[src/rtl/uart_pkg.sv]
// Shared UART definitions: TX state encoding and parity type selectors.
package uart_pkg;

    typedef enum logic [2:0] {
        ST_IDLE   = 3'd0,
        ST_FETCH  = 3'd1,
        ST_LOAD   = 3'd2,
        ST_START  = 3'd3,
        ST_DATA   = 3'd4,
        ST_PARITY = 3'd5,
        ST_STOP   = 3'd6
    } tx_state_e;

    localparam logic PAR_EVEN = 1'b0;
    localparam logic PAR_ODD  = 1'b1;

endpackage

[src/rtl/uart_parity_calc.sv]
// Combinational parity generator: XOR-reduce of the data word with even/odd select.
module uart_parity_calc
    import uart_pkg::*;
#(
    parameter int unsigned DATA_WIDTH = 8
) (
    input  logic [DATA_WIDTH-1:0] data_i,
    input  logic                  par_typ_i,
    output logic                  parity_o
);

    // Odd parity inverts the even-parity result.
    assign parity_o = (^data_i) ^ (par_typ_i == PAR_ODD);

endmodule

[src/rtl/fifo_uart_tx.sv]
// FIFO-fed UART transmitter: pops a word when the FIFO is non-empty and sends
// start, LSB-first data, optional parity and one stop bit on TX_OUT.
module fifo_uart_tx
    import uart_pkg::*;
#(
    parameter int unsigned DATA_WIDTH   = 8,
    parameter int unsigned CLKS_PER_BIT = 16,
    parameter int unsigned CNT_WIDTH    = $clog2(CLKS_PER_BIT)
) (
    input  logic                  CLK,
    input  logic                  RST,
    input  logic                  Empty,
    input  logic [DATA_WIDTH-1:0] D_IN,
    input  logic                  D_Valid,
    input  logic                  PAR_EN,
    input  logic                  PAR_TYP,
    output logic                  Rd_Req,
    output logic                  TX_OUT,
    output logic                  Busy,
    output logic                  Frame_Done
);

    localparam int unsigned BIT_W = (DATA_WIDTH > 1) ? $clog2(DATA_WIDTH) : 1;
    localparam logic [CNT_WIDTH-1:0] CNT_LAST = CNT_WIDTH'(CLKS_PER_BIT - 1);
    localparam logic [BIT_W-1:0]     BIT_LAST = BIT_W'(DATA_WIDTH - 1);

    tx_state_e               state_q, state_d;
    logic [CNT_WIDTH-1:0]    cnt_q, cnt_d;
    logic [BIT_W-1:0]        bit_q, bit_d;
    logic [DATA_WIDTH-1:0]   sh_q, sh_d;
    logic                    par_en_q, par_en_d;
    logic                    par_q, par_d;
    logic                    tx_q, tx_d;
    logic                    rd_req_q, rd_req_d;
    logic                    busy_q, busy_d;
    logic                    done_q, done_d;
    logic                    par_calc;
    logic                    cnt_last;

    uart_parity_calc #(
        .DATA_WIDTH (DATA_WIDTH)
    ) u_parity (
        .data_i    (D_IN),
        .par_typ_i (PAR_TYP),
        .parity_o  (par_calc)
    );

    assign cnt_last = (cnt_q == CNT_LAST);

    // Next-state, bit timing, shifter and registered output decode.
    always_comb begin
        state_d  = state_q;
        cnt_d    = cnt_q;
        bit_d    = bit_q;
        sh_d     = sh_q;
        par_en_d = par_en_q;
        par_d    = par_q;
        tx_d     = tx_q;

        unique case (state_q)
            ST_IDLE: begin
                tx_d = 1'b1;
                if (!Empty) state_d = ST_FETCH;
            end
            ST_FETCH: begin
                state_d = ST_LOAD;
            end
            ST_LOAD: begin
                if (D_Valid) begin
                    sh_d     = D_IN;
                    par_en_d = PAR_EN;
                    par_d    = par_calc;
                    tx_d     = 1'b0;
                    cnt_d    = '0;
                    state_d  = ST_START;
                end else begin
                    state_d  = ST_IDLE;
                end
            end
            ST_START: begin
                if (cnt_last) begin
                    cnt_d   = '0;
                    bit_d   = '0;
                    tx_d    = sh_q[0];
                    state_d = ST_DATA;
                end else begin
                    cnt_d = cnt_q + CNT_WIDTH'(1);
                end
            end
            ST_DATA: begin
                if (cnt_last) begin
                    cnt_d = '0;
                    if (bit_q == BIT_LAST) begin
                        if (par_en_q) begin
                            tx_d    = par_q;
                            state_d = ST_PARITY;
                        end else begin
                            tx_d    = 1'b1;
                            state_d = ST_STOP;
                        end
                    end else begin
                        bit_d = bit_q + BIT_W'(1);
                        sh_d  = sh_q >> 1;
                        tx_d  = sh_d[0];
                    end
                end else begin
                    cnt_d = cnt_q + CNT_WIDTH'(1);
                end
            end
            ST_PARITY: begin
                if (cnt_last) begin
                    cnt_d   = '0;
                    tx_d    = 1'b1;
                    state_d = ST_STOP;
                end else begin
                    cnt_d = cnt_q + CNT_WIDTH'(1);
                end
            end
            ST_STOP: begin
                tx_d = 1'b1;
                if (cnt_last) begin
                    cnt_d   = '0;
                    state_d = Empty ? ST_IDLE : ST_FETCH;
                end else begin
                    cnt_d = cnt_q + CNT_WIDTH'(1);
                end
            end
            default: begin
                tx_d    = 1'b1;
                state_d = ST_IDLE;
            end
        endcase

        rd_req_d = (state_d == ST_FETCH);
        busy_d   = (state_d != ST_IDLE);
        done_d   = (state_d == ST_STOP) && (cnt_d == CNT_LAST);
    end

    // State and datapath registers; reset idles the line high and drops any word in flight.
    always_ff @(posedge CLK or posedge RST) begin
        if (RST) begin
            state_q  <= ST_IDLE;
            cnt_q    <= '0;
            bit_q    <= '0;
            sh_q     <= '0;
            par_en_q <= 1'b0;
            par_q    <= 1'b0;
            tx_q     <= 1'b1;
            rd_req_q <= 1'b0;
            busy_q   <= 1'b0;
            done_q   <= 1'b0;
        end else begin
            state_q  <= state_d;
            cnt_q    <= cnt_d;
            bit_q    <= bit_d;
            sh_q     <= sh_d;
            par_en_q <= par_en_d;
            par_q    <= par_d;
            tx_q     <= tx_d;
            rd_req_q <= rd_req_d;
            busy_q   <= busy_d;
            done_q   <= done_d;
        end
    end

    assign Rd_Req     = rd_req_q;
    assign TX_OUT     = tx_q;
    assign Busy       = busy_q;
    assign Frame_Done = done_q;

endmodule

[config.mk]
export PLATFORM = ihp-sg13g2
export DESIGN_NAME = fifo_uart_tx
export DESIGN_NICKNAME = d
export VERILOG_FILES = /design/src/rtl/uart_pkg.sv /design/src/rtl/uart_parity_calc.sv /design/src/rtl/fifo_uart_tx.sv
export SDC_FILE = /design/constraint.sdc
export NUM_CORES = 1
export LEC_CHECK = 0
export BUFFER_PORTS_ARGS = -buffer_cell sg13g2_buf_2
export CAP_MARGIN = 20
export CORE_MARGIN = 24
export CORE_UTILIZATION = 37
export CTS_CLUSTER_DIAMETER = 50
export DETAILED_ROUTE_END_ITERATION = 16
export GPL_TIMING_DRIVEN = 0
export PLACE_DENSITY_LB_ADDON = 0.3
export SLEW_MARGIN = 20
export SYNTH_ARGS = -nofsm -noshare
export SYNTH_HDL_FRONTEND = slang
export SYNTH_SLANG_ARGS = --single-unit
[constraint.sdc]
create_clock -name CLK -period 1.5 [get_ports CLK]
set_clock_uncertainty 0.15 [all_clocks]
set_input_delay 0.3 -clock CLK [delete_from_list [all_inputs] [get_ports CLK]]
set_output_delay 0.3 -clock CLK [all_outputs]
set_load 0.005 [all_outputs]
==> results.yml, run 1 <==
clocking:
  cts_max_level: 2
  path_clk_slew_ps: 50
  cts_tree: "built"
  cts_buffer_depth: 2
  insertion_delay_ps: 190
  root_buffer: "buf_4"
  clock_sinks: 24
  cts_made_buffers: 5
synthesis:
  synth-xor-area-share_pct: 5.97
  synthSimpleGateAreaFrac_pct: 18.5
  synth_seq_area_share_pct: 44.0
  synth_compound_gate_area_share_pct: 10.7
  synth_cell_types: 28
  synth_comb_area_leader: "simple AND/OR/NAND/NOR gates"
  synthCells: 159
  yosys_register_bits: 24
  netlist_area_mm2: 0.00267
  avgSynthCellArea_um2: 16.8
  syn-num-nets: 173
  yosysWarnings: 1
  synthMuxAreaShare_pct: 12.9
floorplan:
  initial_utilization_pct: 39.6
  core_area_mm2: 0.00674
  num_rows: 21
  tap_cells: 0
  dieArea_mm2: 0.0177
  dieWidth_um: 133
  top_level_ports: 18
  die_y_um: 133
critical_path:
  path_class: "register to register"
  crit_path_start_kind: "register"
  arrival_ps: 1360
  cp-end-kind: "register"
  worstPathRequired_ps: 1430
  crit_path_max_fanout: 8
global_routing:
  antenna_found_initial: 0
  grt_pass1_vias: 1318
  grt_pass1_wl_um: 8280
  grt_overflow: 0
  grt.total_usage_pct: 4.14
  grt_max_degree: 9
power_and_ir_drop:
  clockPowerShare_pct: 10.0
  p_switching_mw: 0.736
  switching_share_pct: 28.1
  p_leak_nw: 248
  comb_power_share_pct: 40.3
  pwr-share-seq_pct: 49.7
  powerDensity_mw_per_mm2: 842
  vdd_drop_max_uv: 7880
  intPower_mw: 1.89
drt:
  drt_pass1_iterations: 4
  wirelength_um: 5150
  viasPerCell: 6.42
  wl_metal4_um: 257
  metal3WireLength_um: 2380
  drc: 0
  vias: 1277
  wl_per_cell_um: 25.9
  ant_nets: 0
  drt-initial-drc-count: 87
  wl_metal2_um: 2510
sta:
  drv_fanout: 0
  fmax_mhz: 698
  finalHoldViolCount: 0
  setup_viol: 0
  fin_worst_hold_slack_ps: 87.5
  rsz0062_at_grt: "false"
  worst_pin_slew_ps: 268
  setup_tns_ps: 0
  final_max_slew_viol_count: 0
  min_period_ps: 1430
  period_share_pct: 95.5
  max_slew_margin_pct: 89.3
placement:
  gp_congestion: 0.499
  hpwl_um: 3910
  port_buffers: 17
  placed_cell_area_mm2: 0.00291
final_layout:
  antennaDiodeCount: 0
  multi_input_area_mm2: 0.00129
  final_area_mm2: 0.00312
  fin_nets: 215
  seq_area_mm2: 0.00118
  fillCellCount: 397
  mostFrequentLayoutCell: "dfrbpq_1"
  drive_gt1_share_pct: 20.6
  final_cell_mix: "dfrbpq_1 (23), buf_2 (21), mux2_1 (19)"
  area_growth_syn_to_layout_pct: 16.6
job:
  cap_viol_max_count: 0
hold_path:
  hp-class: "input pin to register"
status:
  outcome: "completed"
## power by group through the flow
| stage | clock network (mW) | logic (mW) | registers [mW] |
|---|---|---|---|
| final | 0.262 | 1.06 | 1.30 |
| after global placement | 0 | 0.889 | 1.31 |
| after floorplan | 0 | 0.730 | 1.28 |
| after CTS | 0.265 | 1.03 | 1.30 |
| after detailed placement | 0 | 0.952 | 1.31 |
| after global routing | 0.292 | 1.14 | 1.33 |
## cell families after synthesis
group,Yosys count
AOI/OAI and AO/OA,29
muxes,19
DFF,24
buffers and inverters,20
and+or+nand+nor,56
xor gates and xnor gates,11
## stage by stage
stage	power (mW)	setup WS (ps)	std cells	utilization, %
finish	2.62	67.9	199	46.2
global route	2.76	1.66	199	46.2
CTS	2.60	7.27	196	45.7
detailed placement	2.27	-287	188	43.2
global placement	2.19	55.3	176	41.9
floorplan	2.01	195	159	-
## repair_timing
item,in CTS,in global routing
hold buffers,0,0
endpoints found under the setup margin,14,11
pin swaps,3,1
setup buffers,3,4
resized for setup,13,5
## state kept, by name (all words and copies together), names as in the netlist, 3 cells and up
register / cells
bit_q: 3
cnt_q: 4
sh_q: 8
state_q: 3
## worst max-delay path, stage by stage (launching register included)
cell	delay, ps
dfrbpq_1	190
buf_8	80
buf_8	70
and4_1	200
buf_8	100
nand4_1	120
a21oi_2	150
buf_8	110
mux2_1	150
## area by class of cell
cell class / count / share of cell area, %
repair buffers: 36 / 12.2
flip-flops and latches: 24 / 37.8
multi-input cells: 115 / 41.5
clock buffers: 5 / 2.33
inverters: 11 / 1.98
plain buffers: 8 / 4.25
## routing by layer
metal | share of wire, % | vias to the layer above | GRT usage (%)
Metal5 | 0 | - | 0
Metal4 | 5.0 | 0 | 0.339
Metal3 | 46 | 40 | 6.80
Metal2 | 49 | 584 | 9.79
Metal1 | - | 653 | -
## final timing paths
check	start	end	slack, ps	cells past startpoint
max	cnt_q[0]	sh_q[3]	70	8
min	Empty	Rd_Req	90	2
max reg2reg	cnt_q[0]	sh_q[3]	70	8
min reg2reg	bit_q[2]	bit_q[2]	160	2
max in group asynchronous	RST	Busy	540	4
min in group asynchronous	RST	state_q[2]	340	3
## Yosys cell counts (all sizes together)
cell    instances  area [um^2]
nand2          12         87.1
o21ai          15          136
xnor2           8          116
nand4           4         43.5
nand3           9         81.6
a21oi           8         78.0
nor2b           3         27.2
inv            11         61.7
xor2            3         43.5
mux2           19          345
nor3            4         36.3
or4             1         14.5
or2             1         9.07
and2            1         9.07
nor2           11         83.5
dfrbpq         24         1180
nand3b          1         12.7
nand2b          7         63.5
and4            1         14.5
a22oi           4         43.4
buf             9          151
a221oi          2         29.0
nor4            1         10.9
(Power assumes the default switching activity.)
==> inputs of run 2 (changes only) <==
--- a/config.mk
+++ b/config.mk
@@ -5,12 +5,12 @@
 export SDC_FILE = /design/constraint.sdc
 export NUM_CORES = 1
 export LEC_CHECK = 0
-export BUFFER_PORTS_ARGS = -buffer_cell sg13g2_buf_2
 export CAP_MARGIN = 20
 export CORE_MARGIN = 24
 export CORE_UTILIZATION = 37
 export CTS_CLUSTER_DIAMETER = 50
 export DETAILED_ROUTE_END_ITERATION = 16
+export DONT_BUFFER_PORTS = 1
 export GPL_TIMING_DRIVEN = 0
 export PLACE_DENSITY_LB_ADDON = 0.3
 export SLEW_MARGIN = 20
==> run 2 against run 1 <==
  * Die area is the same
  * Routed wire length shrank 6.7%
  * Fmax rose by 0.27%
  * Critical endpoint unchanged
  * Sequential power about the same
  * Total power shrank 3.8%
  * Largest cell class unchanged
==> results.yml, run 2 (synthesis results as in run 1) <==
status:
  outcome: "completed"
sta:
  setup_tns_ps: 0
  drv_fanout: 0
  fmax_mhz: 700
  worst_pin_slew_ps: 275
  max_slew_margin_pct: 89.0
  min_period_ps: 1430
  final_max_slew_viol_count: 0
  setup_viol: 0
  finalHoldViolCount: 0
  period_share_pct: 95.2
drt:
  drt_pass1_iterations: 4
  viasPerCell: 6.62
  wl_per_cell_um: 26.4
  ant_nets: 0
  vias: 1204
  drt-initial-drc-count: 69
  wirelength_um: 4800
  drc: 0
critical_path:
  reg2reg_slack_ps: 70
  max_stage_delay_ps: 230
  timing.rr.end: "sh_q[3]"
  cp_num_buf_inv: 4
  slowest_stage: "dfrbpq_1"
  path_class: "register to register"
  reg2reg_depth: 7
  crit_path_start_kind: "register"
  crit_path_max_fanout: 8
  worstPathRequired_ps: 1430
  r2r_start: "state_q[1]"
  cpMostUsedCell: "buf_8"
  path_cells: "buf_8 > buf_1 > inv_2 > nand4_1 > a21oi_2 > buf_8 > mux2_1"
  arrival_ps: 1360
  cp_num_cells: 7
  crit_family: "buffers and inverters"
  cp-end-kind: "register"
final_layout:
  area_growth_syn_to_layout_pct: 9.98
  final_cells: 182
  final_area_mm2: 0.00294
  reg_top3: "sh_q: 8 flops, cnt_q: 4 flops"
  fin_util_pct: 43.6
  mostFrequentLayoutCell: "dfrbpq_1"
  fin_nets: 198
  drive_gt1_share_pct: 13.2
  antennaDiodeCount: 0
  fillCellCount: 402
  top_register: "sh_q"
  largest_register_ffs: 8
  final_cell_mix: "dfrbpq_1 (22), mux2_1 (19), buf_1 (15), o21ai_1 (15), nand2_1 (12)"
clocking:
  insertion_delay_ps: 190
  cts_made_buffers: 5
  root_buffer: "buf_4"
  cts_max_level: 2
  path_clk_slew_ps: 40
  clock_sinks: 24
  cts_buffer_depth: 2
  cts_tree: "built"
global_routing:
  grt_max_degree: 9
  grt.total_usage_pct: 3.90
  grt_pass1_vias: 1197
  grt_overflow: 0
  antenna_found_initial: 0
  grt_pass1_wl_um: 7670
floorplan:
  dieArea_mm2: 0.0177
  die_y_um: 133
  core_area_mm2: 0.00674
  num_rows: 21
  tap_cells: 0
  dieWidth_um: 133
  initial_utilization_pct: 39.6
  top_level_ports: 18
placement:
  placed_cells: 171
  hpwl_um: 3620
  placed_cell_area_mm2: 0.00276
  port_buffers: 0
  gp_congestion: 0.502
hold_path:
  hold_depth: 1
  holdCritStartpoint: "PAR_EN"
  hold-path-endpoint: "par_en_q"
  hp-class: "input pin to register"
power_and_ir_drop:
  p_leak_nw: 256
  vdd_drop_max_uv: 4840
  powerDensity_mw_per_mm2: 858
  power_mw: 2.52
job:
  cap_viol_max_count: 0
-- run 2: layout make-up --
cell class              instances  area [um^2]  area share, %
plain buffers                   7          103           3.52
flip-flops and latches         24         1180           40.1
inverters                      11         61.7           2.10
multi-input cells             115         1300           44.2
repair buffers                 20          223           7.59
clock buffers                   5         72.6           2.47
-- run 2: worst max path at each step --
stage               startpoint      end  slack, ps
CTS                   cnt_q[1]  sh_q[3]          6
detailed placement    cnt_q[0]  sh_q[7]       -250
floorplan             cnt_q[0]  sh_q[7]        190
finish              state_q[1]  sh_q[3]         70
global placement    state_q[2]  sh_q[5]        100
global route        state_q[1]  sh_q[6]         -1
-- run 2: power breakdown --
group          internal (mW)  switching (mW)
combinational          0.503           0.452
clock                  0.123           0.137
sequential              1.20           0.104
-- run 2: what timing repair did --
action	CTS	global route
hold endpoints to repair	0	1
hold buffers	0	1
setup buffers	1	6
resized for setup	8	8
setup endpoints to repair	10	12
pin swaps	3	4
-- run 2: routing by layer --
layer   wire [um]  vias to the layer above  GRT usage (%)
Metal4        147                        0              0
Metal5          0                        -              0
Metal2       2420                      552           9.58
Metal1          -                      620              -
Metal3       2240                       32           6.36
-- run 2: stage by stage --
step | setup WS, ps | hold slack [ps]
6_report | 71.7 | 85.5
5_1_grt | -1.37 | 80.5
4_1_cts | 5.95 | 3.83
3_5_place_dp | -255 | 141
3_3_place_gp | 102 | 135
2_1_floorplan | 195 | 124
